==> src/rtl/branch_resolve_unit.sv <==
// Branch resolve queue: checks oldest prediction at EX/MEM, flushes with corrected PC on mispredict (1-cycle latency).
// Stalls decode via comb full; optional BRU_STATS_EN adds branch/mispredict counters.
module branch_resolve_unit #(
  parameter int DEPTH        = 4,
  parameter int FLUSH_CYCLES = 2
) (
  input  logic        clk,
  input  logic        reset,
  input  logic        dec_valid,
  input  logic        dec_pred,
  input  logic [31:0] dec_pc,
  input  logic [31:0] dec_offset,
  input  logic        ex_valid,
  input  logic        ex_taken,
  output logic        full,
  output logic        flush,
  output logic [31:0] redirect_pc,
  output logic        actual_branch_decision,
  output logic        branch_mem_sig,
  output logic        overflow,
`ifdef BRU_STATS_EN
  output logic [31:0] stat_branches,
  output logic [31:0] stat_mispredicts,
`endif
  output logic        underflow
);

  localparam int PW = $clog2(DEPTH);

  typedef enum logic {RUN, RECOVER} state_e;

  state_e      state_q, state_d;
  logic [3:0]  cnt_q, cnt_d;
  logic [PW:0] wr_ptr_q, wr_ptr_d, rd_ptr_q, rd_ptr_d;

  logic [DEPTH-1:0] pred_q;
  logic [31:0]      fall_q [DEPTH];
  logic [31:0]      tgt_q  [DEPTH];

  logic        flush_q, flush_d;
  logic [31:0] redirect_q, redirect_d;
  logic        abd_q, abd_d;
  logic        mem_sig_q, mem_sig_d;
  logic        ovf_q, ovf_d;
  logic        unf_q, unf_d;

  logic          empty, run, pop, push, mispredict;
  logic [PW-1:0] head_idx, wr_idx;

  assign empty    = (wr_ptr_q == rd_ptr_q);
  assign full     = (wr_ptr_q[PW] != rd_ptr_q[PW]) && (wr_ptr_q[PW-1:0] == rd_ptr_q[PW-1:0]);
  assign head_idx = rd_ptr_q[PW-1:0];
  assign wr_idx   = wr_ptr_q[PW-1:0];

  assign run        = (state_q == RUN);
  assign pop        = run && ex_valid && !empty;
  // A pop in the same cycle frees the slot, so a push while full is still accepted.
  assign push       = run && dec_valid && (!full || pop);
  assign mispredict = pop && (pred_q[head_idx] != ex_taken);

  always_comb begin
    state_d    = state_q;
    cnt_d      = cnt_q;
    wr_ptr_d   = wr_ptr_q;
    rd_ptr_d   = rd_ptr_q;
    flush_d    = flush_q;
    redirect_d = redirect_q;
    abd_d      = pop ? ex_taken : abd_q;
    mem_sig_d  = pop;
    ovf_d      = ovf_q | (run && dec_valid && full && !pop);
    unf_d      = unf_q | (run && ex_valid && empty);
    case (state_q)
      RUN: begin
        if (push) wr_ptr_d = wr_ptr_q + 1'b1;
        if (pop)  rd_ptr_d = rd_ptr_q + 1'b1;
        // Everything younger than a mispredicted branch is wrong-path, including this cycle's push.
        if (mispredict) begin
          wr_ptr_d   = '0;
          rd_ptr_d   = '0;
          redirect_d = ex_taken ? tgt_q[head_idx] : fall_q[head_idx];
          state_d    = RECOVER;
          flush_d    = 1'b1;
          cnt_d      = 4'(FLUSH_CYCLES - 1);
        end
      end
      RECOVER: begin
        if (cnt_q == 4'd0) begin
          state_d = RUN;
          flush_d = 1'b0;
        end else begin
          cnt_d = cnt_q - 4'd1;
        end
      end
      default: state_d = RUN;
    endcase
  end

  always_ff @(posedge clk) begin
    if (reset) begin
      state_q    <= RUN;
      cnt_q      <= '0;
      wr_ptr_q   <= '0;
      rd_ptr_q   <= '0;
      flush_q    <= 1'b0;
      redirect_q <= '0;
      abd_q      <= 1'b0;
      mem_sig_q  <= 1'b0;
      ovf_q      <= 1'b0;
      unf_q      <= 1'b0;
    end else begin
      state_q    <= state_d;
      cnt_q      <= cnt_d;
      wr_ptr_q   <= wr_ptr_d;
      rd_ptr_q   <= rd_ptr_d;
      flush_q    <= flush_d;
      redirect_q <= redirect_d;
      abd_q      <= abd_d;
      mem_sig_q  <= mem_sig_d;
      ovf_q      <= ovf_d;
      unf_q      <= unf_d;
    end
  end

  always_ff @(posedge clk) begin
    if (push) begin
      pred_q[wr_idx] <= dec_pred;
      fall_q[wr_idx] <= dec_pc + 32'd4;
      tgt_q[wr_idx]  <= dec_pc + dec_offset;
    end
  end

  assign flush                  = flush_q;
  assign redirect_pc            = redirect_q;
  assign actual_branch_decision = abd_q;
  assign branch_mem_sig         = mem_sig_q;
  assign overflow               = ovf_q;
  assign underflow              = unf_q;

`ifdef BRU_STATS_EN
  logic [31:0] stat_br_q, stat_mp_q;

  always_ff @(posedge clk) begin
    if (reset) begin
      stat_br_q <= '0;
      stat_mp_q <= '0;
    end else begin
      if (pop)        stat_br_q <= stat_br_q + 32'd1;
      if (mispredict) stat_mp_q <= stat_mp_q + 32'd1;
    end
  end

  assign stat_branches    = stat_br_q;
  assign stat_mispredicts = stat_mp_q;
`endif

endmodule

==> config.mk <==
export PLATFORM = asap7
export DESIGN_NAME = branch_resolve_unit
export DESIGN_NICKNAME = d
export VERILOG_FILES = /design/src/rtl/branch_resolve_unit.sv
export SDC_FILE = /design/constraint.sdc
export NUM_CORES = 1
export LEC_CHECK = 0
export BUFFER_PORTS_ARGS = -buffer_cell BUFx2_ASAP7_75t_R
export CORE_ASPECT_RATIO = 0.75
export CORE_MARGIN = 0.5
export CORE_UTILIZATION = 55
export CORNER = BC
export DETAILED_ROUTE_END_ITERATION = 6
export MAX_ROUTING_LAYER = M5
export PLACE_DENSITY = 0.75
export SLEW_MARGIN = 20
export SYNTH_ARGS = -nofsm -noshare
export SYNTH_HDL_FRONTEND = slang
export SYNTH_SLANG_ARGS = --single-unit
export TNS_END_PERCENT = 20
==> constraint.sdc <==
# times in ps, capacitances in fF
create_clock -name clk -period 300 [get_ports clk]
set_clock_uncertainty 5 [all_clocks]
set_input_delay 30 -clock clk [delete_from_list [all_inputs] [get_ports clk]]
set_output_delay 30 -clock clk [all_outputs]
set_load 1 [all_outputs]
Word-level counts from Yosys, hierarchy flattened
Memories as Yosys holds them, arrays and structs flattened. A register that Yosys moved wholly into a read port is not among the register bits.
Index checks and enable logic that the tools add are counted.
{"block": "totals", "inputBits": 70, "out_inout_bits": 38, "reg_bits": 52, "mem_count": 2, "ram_bits": 256}
{"name": "fall_q", "depth": 4, "word_bits": 32, "read_ports": 1, "rd_ports_with_merged_regs": 1, "write_ports": 1, "line": "37", "rtl": "logic [31:0] fall_q [DEPTH];"}
{"name": "tgt_q", "depth": 4, "word_bits": 32, "read_ports": 1, "rd_ports_with_merged_regs": 1, "write_ports": 1, "line": "38", "rtl": "logic [31:0] tgt_q [DEPTH];"}
{"block": "classes", "n_addsub": 5, "n_mux": 25, "n_lt_le_gt_ge": 3, "bitwise_logic": 3, "n_reduce_logical": 22, "eq_ne": 7}
{"cell": "$add 32x3->32 const B", "n": 1}
{"cell": "$add 32x32->32", "n": 1}
{"cell": "$mux 32", "n": 1}
{"cell": "$mux 3", "n": 4}
{"cell": "$logic_and 1x1->1", "n": 10}
{"cell": "$reduce_and 2->1", "n": 5}
{"cell": "$mux 1", "n": 8}
{"cell": "$mux 2", "n": 4}
{"cell": "$mux 4", "n": 2}
{"cell": "$pmux 4 s2", "n": 1}
{"cell": "$add 3x1->3 const B", "n": 2}
{"cell": "$lt 2x3->1 const B", "n": 2}
{"cell": "$bwmux 4", "n": 1}
{"cell": "$logic_not 4->1", "n": 1}
{"cell": "$ne 2x1->1 const B", "n": 2}
{"cell": "$pmux 1 s2", "n": 2}
{"cell": "$reduce_bool 2->1", "n": 2}
{"cell": "$sub 4x1->4 const B", "n": 1}
{"cell": "$eq 3x3->1", "n": 1}
{"cell": "$logic_not 1->1", "n": 3}
{"cell": "$bmux 1 s2", "n": 1}
{"cell": "$demux 1 s2", "n": 1}
{"cell": "$eq 2x2->1", "n": 1}
{"cell": "$ge 2x1->1 const B", "n": 1}
{"cell": "5 further kinds", "n": 7}

Longest topological paths before layout
Gate-level depths: netlist (run 1).
{"block": "depth", "ltp_word": 8, "depth_mapped": 10, "ltp_nobuf": 9}

Least setup slack after synthesis (run 1)
OpenSTA, ideal clock, no wires.
{"block": "synth_timing", "path_kind": "register to register", "startpoint": "reg wr_ptr_q[0]", "endpoint": "mem tgt_q[2][31]", "stages_incl_launch_ff": 8, "required_ps": 279.8, "setup_slack_ps": 53.2, "t_arrival_ps": 226.6, "period_less_slack_ps": 246.8, "n_path_buf": 2, "setup_ps": 15.2, "path_cell_list": "DFFHQNx1 XOR2x2 OR4x2 NAND2x2 OR3x1 BUFx2 BUFx2 OA31x2"}
{"block": "synth_via", "elab_chain_len": 7, "elab_cells_between_ends": 10}
{"element": "start: declaration", "line": "34", "rtl": "logic [PW:0] wr_ptr_q, wr_ptr_d, rd_ptr_q, rd_ptr_d;"}
{"element": "start signal: assignment", "line": "113", "rtl": "wr_ptr_q <= wr_ptr_d;"}
{"element": "$eq 3x3->1 or $eq 2x2->1 (tied branches)", "line": "50, 51"}
{"element": "$logic_not 1->1 or $logic_and 1x1->1 (tied branches)", "line": "56, 51"}
{"element": "$logic_and 1x1->1 or $logic_not 1->1 (tied branches)", "line": "56, 58"}
{"element": "$logic_or 1x1->1", "line": "58", "rtl": "assign push = run && dec_valid && (!full || pop);"}
{"element": "$logic_and 1x1->1", "line": "58"}
{"element": "$mux 1", "line": "125", "rtl": "if (push) begin"}
{"element": "$mux 1 (not written as such)", "line": "128", "rtl": "tgt_q[wr_idx] <= dec_pc + dec_offset;"}
{"element": "end: declaration", "line": "38"}
Several ways; a longest one is shown, not always the timed one.

Worst setup path in the final report (run 1)
{"block": "layout_timing", "startpoint": "reg wr_ptr_q[0]", "endpoint": "mem tgt_q[1][19]"}
The elaborated chain is that of the path after synthesis.

==> results of run 1 <==
## routing by layer
metal  up-vias  GRT usage [%]  share of wire, %
M7           -              -                 0
M6           0              -                 0
M5           0           1.39               1.7
M4         100           2.50                11
M3        1057           25.8                47
M2       10200           33.1                41
M1        7153              -                 -
## flip-flops by register name, indices dropped and copies added, names as in the netlist, named ones only
register and count:
fall_q 128, tgt_q 128, redirect_pc 32, cnt_q 4, pred_q 4, rd_ptr_q 3
wr_ptr_q 3, actual_branch_decision 1, branch_mem_sig 1, flush 1, overflow 1, state_q 1
underflow 1
## cells by family (layout without fill, tap and decap cells)
family          count (synthesis)  after routing  synth area share (%)
simple gates                  787            787                  27.5
xor+xnor                       90             90                  5.58
compound gates                530            530                  23.0
fa+ha+maj                      29             29                  1.50
buf+inv                       332            407                  7.56
flops                         310            310                  34.9
## how the worst max path moves through the flow
| stage | start | end | slack, ps | cells after the start |
|---|---|---|---|---|
| after floorplan | wr_ptr_q[0]$_SDFFE_PP0P_ | tgt_q[2][31]$_DFFE_PP_ | 53 | 7 |
| after detailed placement | dec_pc[0] | tgt_q[0][20]$_DFFE_PP_ | 23 | 10 |
| after CTS | wr_ptr_q[0]$_SDFFE_PP0P_ | tgt_q[1][19]$_DFFE_PP_ | 29 | 7 |
| after global placement | dec_pc[0] | tgt_q[1][20]$_DFFE_PP_ | 23 | 10 |
| after global routing | wr_ptr_q[0]$_SDFFE_PP0P_ | tgt_q[1][19]$_DFFE_PP_ | 11 | 7 |
| final | wr_ptr_q[0]$_SDFFE_PP0P_ | tgt_q[1][19]$_DFFE_PP_ | 11 | 7 |
## power by group through the flow
stage               Combinational, mW  Sequential (mW)  Clock [mW]
CTS                              3.25             3.34        1.26
global route                     3.40             3.37        1.30
detailed placement               3.23             3.39           0
global placement                 3.19             3.39           0
floorplan                        2.91             3.35           0
finish                           3.26             3.33        1.26
## timing repair
item	4_1_cts	5_1_grt
hold buffers	26	4
setup buffers	0	0
endpoints found under the hold margin	54	6
## worst max-delay path, stage by stage, from the launching register on
cell and delay (ps):
DFFHQNx1 54, XOR2x2 35, OR4x2 22, NAND2x2 12, OR3x4 54, BUFx6f 25
NAND2x1 19, OA21x2 18
## cells in the mapped netlist, drive strengths merged
library cell	instances
OA31	6
AO22	1
OR3	82
INV	184
NAND2	297
FA	1
OA22	1
AND3	78
NOR2	37
AND2	108
OA211	155
MAJ	28
BUF	148
OR4	20
AO31	4
AOI211	2
XOR2	67
NOR3	2
AOI21	16
AND4	47
AO21	104
AO32	4
OR2	106
NAND3	4
AOI22	3
XNOR2	23
OR5	2
DFFHQN	310
AO221	8
OAI21	8
AND5	4
OA21	194
AOI221	24
## area by class of cell
type | count | area [sq um]
Clock buffer | 26 | 7.13
Clock inverter | 4 | 0.394
Fill cell | 2380 | 190
Inverter | 184 | 8.05
Multi-Input combinational cell | 1436 | 149
Sequential cell | 310 | 90.4
Tap cell | 138 | 4.02
Timing Repair Buffer | 193 | 16.1
==> flow_metrics.env, run 1 <==
export IMPL_status="completed"
export IMPL_ys_ff_latch=310
export IMPL_placedCellCount=2231
export IMPL_hold_path_endpoint="fall_q[3][23]$_DFFE_PP_"
export IMPL_syn_to_final_growth_pct=6.29
export IMPL_max_freq_mhz=3460
export IMPL_place_area_sq_um=266
export IMPL_htree_levels=1
export IMPL_synthTopCellsByArea="DFFHQNx1 (35%), NAND2x1 (10%), OA21x2 (7.6%)"
export IMPL_track_usage_pct=16.8
export IMPL_die_area_sq_um=516
export IMPL_netlist_instances=2078
export IMPL_worstPathArrival_ps=341
export IMPL_setup_slack_ps=10.9
export IMPL_yosysSeqAreaShare_pct=34.9
export IMPL_peakVddDrop_mv=7.62
export IMPL_grt_overflow=0
export IMPL_clkTransAtPathRegs_ps=18
export IMPL_syn_nets=2149
export IMPL_vias_per_cell=8.08
export IMPL_synth_top_area_share_pct=34.9
export IMPL_layout_commonest_cell="DFFHQNx1"
export IMPL_drt_iter0_markers=424
export IMPL_stdcell_count=2291
export IMPL_synth_cell_area_sq_um=259
export IMPL_min_path_cells=3
export IMPL_critical_path_class="register to register"
export IMPL_clk_insertion_delay_late_ps=70
export IMPL_setup_viol=0
export IMPL_wl_per_cell_um=2.43
export IMPL_rsz0062_at_grt="false"
export IMPL_hold_viol=0
export IMPL_wl_mm=5.58
export IMPL_dr_wl_m4_um=590
export IMPL_n_antenna_cell=0
export IMPL_worstHoldPathType="primary input to register"
export IMPL_p_leak_nw=185
export IMPL_final_design_area_no_fill_sq_um=275
export IMPL_grt_max_degree=45
export IMPL_fp_row_count=69
export IMPL_pre_cts_ws_ps=22.6
export IMPL_clock_tree_buffer_depth=3
export IMPL_finalWeightedCongestion=0.657
export IMPL_crit_path_start_kind="register"
export IMPL_drtPass1Iterations=4
export IMPL_switchingPower_mw=2.42
export IMPL_holdCritStartpoint="dec_pc[23]"
export IMPL_final_cell_mix="DFFHQNx1 (309), NAND2x1 (296), OA21x2 (194)"
export IMPL_p_int_mw=5.44
export IMPL_power_per_cell_area_nw_per_um2=28500
export IMPL_min_period_ps=289
export IMPL_worst_pin_slew_ps=118
export IMPL_dp_hpwl_mm=3.90
export IMPL_finalCoreUtilization_pct=59.1
export IMPL_grt_pass1_vias=16600
export IMPL_power_total_mw=7.85
export IMPL_period_share_pct=96.4
export IMPL_hold_ws_ps=1.90
export IMPL_cts_root_buffer="BUFx8"
export IMPL_dieHeight_um=19.8
export IMPL_r2r_start="wr_ptr_q[0]$_SDFFE_PP0P_"
export IMPL_slew_violations=0
export IMPL_required_ps=352
export IMPL_reg2reg_depth=7
export IMPL_antenna_left=0
export IMPL_start_util_pct=55.6
export IMPL_end_kind="register"
export IMPL_grt_pass1_wl_mm=8.63
export IMPL_yosysUniqueCellTypes=44
export IMPL_drive_gt1_share_pct=43.2
export IMPL_cap_violations=0
export IMPL_core_sq_um=466
export IMPL_p_comb_share_pct=41.5
export IMPL_pwr_share_seq_pct=42.4
export IMPL_yosysWarnings=1
export IMPL_r2r_end="tgt_q[1][19]$_DFFE_PP_"
export IMPL_cts_tree="built"
export IMPL_swShare_pct=30.8
export IMPL_portBuffers=107
export IMPL_vias=18500
export IMPL_yosysTopAreaCell="DFFHQNx1"
export IMPL_cts_resized=0
export IMPL_nets=2213
export IMPL_r2r_slack_ps=11
export IMPL_finalSetupTns_ps=0
export IMPL_drc=0
export IMPL_wl_m2_mm=2.26
export IMPL_synth_area_per_cell_sq_um=0.125
export IMPL_clkPwrFrac_pct=16.0
export IMPL_cts_buffers_inserted=17
export IMPL_cts_sinks=310
export IMPL_route_m3_wl_mm=2.63
export IMPL_crit_path_max_fanout=26
export IMPL_fp_dieW_um=26.1
export IMPL_max_slew_margin_rel_pct=63.2
export IMPL_io_pins=108
(Power assumes the default switching activity.)
==> inputs of run 2 (changes only) <==
- ABC_AREA: unset -> 1
==> flow_metrics.env, run 2 <==
export IMPL_stdcell_count=2486
export IMPL_hold_ws_ps=3.41
export IMPL_hold_viol=0
export IMPL_fp_row_count=71
export IMPL_max_slew_margin_rel_pct=59.0
export IMPL_yosysTopAreaCell="DFFHQNx1"
export IMPL_ys_flop_type="DFFHQNx1"
export IMPL_power_total_mw=7.64
export IMPL_slowest_delay_ps=57
export IMPL_fp_dieW_um=26.8
export IMPL_die_area_sq_um=547
export IMPL_grt_overflow=0
export IMPL_worst_pin_slew_ps=131
export IMPL_start_util_pct=55.8
export IMPL_power_per_cell_area_nw_per_um2=26500
export IMPL_status="completed"
export IMPL_cpMaxStageDelayCell="DFFHQNx1"
export IMPL_dieHeight_um=20.4
export IMPL_holdCritStartpoint="dec_pc[0]"
export IMPL_drc=0
export IMPL_yosysWarnings=1
export IMPL_end_kind="register"
export IMPL_crit_chain="XOR2x1, OR4x1, AND3x2, BUFx24, OA21x2, AO21x1"
export IMPL_clock_tree_buffer_depth=3
export IMPL_r2r_end="fall_q[2][12]$_DFFE_PP_"
export IMPL_track_usage_pct=16.2
export IMPL_period_share_pct=90.4
export IMPL_syn_nets=2333
export IMPL_yosysSeqAreaShare_pct=32.8
export IMPL_slew_violations=0
export IMPL_vias=18700
export IMPL_wl_per_cell_um=2.28
export IMPL_worstHoldPathType="primary input to register"
export IMPL_final_cell_mix="DFFHQNx1 (309), NOR2x1 (270), INVx1 (258)"
export IMPL_yosysUniqueCellTypes=35
export IMPL_place_area_sq_um=280
export IMPL_vias_per_cell=7.50
export IMPL_pre_cts_ws_ps=33.0
export IMPL_cap_violations=0
export IMPL_ys_async_sr_fraction_pct=0
export IMPL_grt_pass1_vias=16700
export IMPL_crit_path_start_kind="register"
export IMPL_r2r_start="rd_ptr_q[1]$_SDFFE_PP0P_"
export IMPL_worstPathArrival_ps=325
export IMPL_critical_path_class="register to register"
export IMPL_finalWeightedCongestion=0.636
export IMPL_crit_path_max_fanout=62
export IMPL_required_ps=354
export IMPL_cts_tree="built"
export IMPL_cts_resized=0
export IMPL_crit_family="simple AND/OR/NAND/NOR gates"
export IMPL_finalCoreUtilization_pct=58.3
export IMPL_finalSetupTns_ps=0
export IMPL_r2r_slack_ps=29
export IMPL_rsz0062_at_grt="false"
export IMPL_synthTopCellsByArea="DFFHQNx1 (33%), AOI21x1 (8.6%), NOR2x1 (8.6%)"
export IMPL_nets=2369
export IMPL_min_period_ps=271
export IMPL_htree_levels=1
export IMPL_syn_to_final_growth_pct=4.51
export IMPL_portBuffers=107
export IMPL_final_design_area_no_fill_sq_um=288
export IMPL_hold_buffers=18
export IMPL_synth_area_per_cell_sq_um=0.122
export IMPL_antenna_left=0
export IMPL_dp_hpwl_mm=4.18
export IMPL_cts_root_buffer="BUFx8"
export IMPL_core_sq_um=494
export IMPL_grt_max_degree=65
export IMPL_postCtsSetupBuffers=0
export IMPL_clk_insertion_delay_late_ps=65
export IMPL_drtPass1Iterations=6
export IMPL_grt_pass1_wl_mm=8.83
export IMPL_hold_path_endpoint="fall_q[0][0]$_DFFE_PP_"
export IMPL_min_path_cells=4
export IMPL_netlist_instances=2262
export IMPL_wl_mm=5.66
export IMPL_synth_top_area_share_pct=32.8
export IMPL_synth_cell_area_sq_um=275
export IMPL_path_buf_inv=1
export IMPL_yosysMostFrequentCell="DFFHQNx1"
export IMPL_setup_viol=0
export IMPL_reg2reg_depth=6
export IMPL_cts_sinks=310
export IMPL_p_leak_nw=176
export IMPL_cts_buffers_inserted=17
export IMPL_peakVddDrop_mv=8.83
export IMPL_n_antenna_cell=0
export IMPL_drive_gt1_share_pct=25.5
export IMPL_io_pins=108
export IMPL_ys_ff_latch=310
export IMPL_netlist_top_cells_count="DFFHQNx1 (310), NOR2x1 (270), INVx1 (258)"
export IMPL_placedCellCount=2437
export IMPL_drt_iter0_markers=434
export IMPL_setup_slack_ps=28.9
export IMPL_clkTransAtPathRegs_ps=15
export IMPL_max_freq_mhz=3690
export IMPL_layout_commonest_cell="DFFHQNx1"
## run 2: report_power, final
part	total [mW]	switching (mW)	internal [mW]
registers	3.29	0.405	2.88
clock network	1.09	0.534	0.557
logic	3.27	1.70	1.57
## run 2: tightest hold or removal path, delay by kind of cell
family	cells	cell delay, ps
buffers and inverters	3	40
AOI/OAI and AO/OA	1	15
## run 2: layer usage
| layer | vias up | global-route usage (%) | wire [um] |
|---|---|---|---|
| M7 | - | - | 0 |
| M4 | 108 | 2.03 | 648 |
| M5 | 0 | 1.35 | 85 |
| M2 | 10100 | 33.0 | 2340 |
| M6 | 0 | - | 0 |
| M1 | 7378 | - | - |
| M3 | 1037 | 24.1 | 2580 |
## run 2: worst max-delay path by stage
stage | from | endpoint | slack [ps] | cells after the start
6_report | rd_ptr_q[1]$_SDFFE_PP0P_ | fall_q[2][12]$_DFFE_PP_ | 29 | 6
5_1_grt | rd_ptr_q[1]$_SDFFE_PP0P_ | fall_q[2][12]$_DFFE_PP_ | 14 | 6
4_1_cts | rd_ptr_q[1]$_SDFFE_PP0P_ | redirect_pc[28]$_SDFFE_PP0P_ | 35 | 10
3_3_place_gp | rd_ptr_q[1]$_SDFFE_PP0P_ | redirect_pc[27]$_SDFFE_PP0P_ | 37 | 10
2_1_floorplan | rd_ptr_q[0]$_SDFFE_PP0P_ | redirect_pc[19]$_SDFFE_PP0P_ | 75 | 11
3_5_place_dp | rd_ptr_q[1]$_SDFFE_PP0P_ | redirect_pc[28]$_SDFFE_PP0P_ | 33 | 10
## run 2: logic make-up (layout without fill, tap and decap cells)
kind of cell	Yosys count	after routing	share of synthesized area, %
AO/OA/AOI/OAI	730	730	28.7
XOR/XNOR	95	95	5.54
adder cells (fa/ha/maj)	1	1	0.0741
buffers and inverters	422	468	9.15
flip-flops	310	310	32.8
AND/OR/NAND/NOR	704	704	23.7
## run 2: cell type report
type	instances	area, sq um
clock buffers	28	6.20
fillers	2599	206
multi-input cells	1530	160
clock inverters	1	0.0729
flip-flops and latches	310	90.4
repair buffers	168	14.0
inverters	271	12.1
well taps	178	5.19
==> inputs of run 3 (changes only) <==
- clock period: 300 -> 310 ps (I/O delays scaled with it)
==> flow_metrics.env, run 3 (synthesis gave the netlist of run 2 again) <==
export IMPL_end_kind="register"
export IMPL_antenna_left=0
export IMPL_setup_viol=0
export IMPL_power_per_cell_area_nw_per_um2=25900
export IMPL_final_cell_mix="DFFHQNx1 (309), NOR2x1 (270), INVx1 (258)"
export IMPL_clkTransAtPathRegs_ps=15
export IMPL_worstHoldPathType="primary input to register"
export IMPL_dp_hpwl_mm=4.11
export IMPL_wl_mm=5.59
export IMPL_portBuffers=107
export IMPL_required_ps=365
export IMPL_finalWeightedCongestion=0.637
export IMPL_slew_violations=0
export IMPL_slowest_delay_ps=58
export IMPL_cts_tree="built"
export IMPL_io_pins=108
export IMPL_syn_to_final_growth_pct=4.23
export IMPL_cap_violations=0
export IMPL_max_slew_margin_rel_pct=59.1
export IMPL_worstPathArrival_ps=327
export IMPL_drc=0
export IMPL_fp_row_count=71
export IMPL_core_sq_um=494
export IMPL_nets=2355
export IMPL_status="completed"
export IMPL_dieHeight_um=20.4
export IMPL_clk_insertion_delay_late_ps=65
export IMPL_grt_max_degree=65
export IMPL_min_period_ps=273
export IMPL_cts_root_buffer="BUFx8"
export IMPL_critical_path_class="register to register"
export IMPL_n_antenna_cell=0
export IMPL_drt_iter0_markers=362
export IMPL_htree_levels=1
export IMPL_drive_gt1_share_pct=25.0
export IMPL_grt_pass1_wl_mm=8.72
export IMPL_max_freq_mhz=3670
export IMPL_grt_pass1_vias=16700
export IMPL_hold_viol=0
export IMPL_clock_tree_buffer_depth=3
export IMPL_crit_chain="XOR2x1, OR4x1, AND3x2, INVx4, NOR2x1, AO21x1"
export IMPL_grt_overflow=0
export IMPL_track_usage_pct=15.9
export IMPL_layout_commonest_cell="DFFHQNx1"
export IMPL_crit_path_max_fanout=45
export IMPL_die_area_sq_um=547
export IMPL_start_util_pct=55.8
export IMPL_p_leak_nw=175
export IMPL_rsz0062_at_grt="false"
export IMPL_crit_path_start_kind="register"
export IMPL_postCtsSetupBuffers=0
export IMPL_cts_buffers_inserted=17
export IMPL_wl_per_cell_um=2.26
export IMPL_vias=18300
export IMPL_cts_sinks=310
export IMPL_finalSetupTns_ps=0
export IMPL_vias_per_cell=7.42
export IMPL_drtPass1Iterations=4
export IMPL_worst_pin_slew_ps=131
export IMPL_fp_dieW_um=26.8
export IMPL_period_share_pct=88.0
export IMPL_peakVddDrop_mv=7.74
export IMPL_cpMaxStageDelayCell="DFFHQNx1"
export IMPL_power_total_mw=7.43
-- run 3: cell count changes in the layout (fill, tap and decap cells not counted), sizes merged --
cell,previous run,this run
BUF,196,181
INV,272,273
-- run 3: path summary, 6_finish.rpt --
kind | from | endpoint | slack (ps) | cells past startpoint
worst max-delay path | rd_ptr_q[1]$_SDFFE_PP0P_ | fall_q[3][21]$_DFFE_PP_ | 37 | 6
worst min-delay path | dec_pred | pred_q[3]$_DFFE_PP_ | 2 | 4
worst max register to register | rd_ptr_q[1]$_SDFFE_PP0P_ | fall_q[3][21]$_DFFE_PP_ | 37 | 6
worst min register to register | redirect_pc[23]$_SDFFE_PP0P_ | redirect_pc[23]$_SDFFE_PP0P_ | 31 | 1
-- run 3: area by class of cell --
cell class / instances / area, sq um
fillers: 2621 / 207
repair buffers: 154 / 12.7
clock buffers: 27 / 6.60
inverters: 271 / 12.1
clock inverters: 2 / 0.175
multi-input cells: 1530 / 160
flip-flops and latches: 310 / 90.4
well taps: 178 / 5.19
-- run 3: repair_timing --
item	in CTS	in global routing
gates resized for setup	0	0
hold buffers	16	0
hold endpoints to repair	40	0
setup endpoints to repair	0	0
-- run 3: power breakdown --
group	internal [mW]	leakage, nW	switching, mW
Sequential	2.79	47.9	0.388
Combinational	1.50	120	1.64
Clock	0.590	6.55	0.525
-- run 3: worst max-delay path, delay by kind of cell (launching register included) --
kind	cells	cell delay, ps
AND/OR/NAND/NOR	3	97
AO/OA/AOI/OAI	1	19
XOR/XNOR	1	28
flip-flops	1	58
buffers and inverters	1	47
-- run 3: per-layer routing --
metal  up-vias  wire length (um)  global-route usage (%)
M5           0                90                    1.41
M4         104               642                    2.47
M7           -                 0                       -
M3        1004              2550                    23.7
M2        9880              2310                    32.0
M6           0                 0                       -
M1        7350                 -                       -
-- run 3: metrics by stage --
stage          instance area [sq um]  setup WS [ps]  cells  hold WS [ps]  utilization [%]
2_1_floorplan                    275           84.6   2262          29.6                -
3_3_place_gp                     279           42.7   2427          31.2             56.5
3_5_place_dp                     279           40.3   2427          31.4             56.5
4_1_cts                          287           42.0   2472         0.176             58.2
5_1_grt                          287           29.5   2472         0.970             58.2
6_report                         287           37.3   2472          2.11             58.2
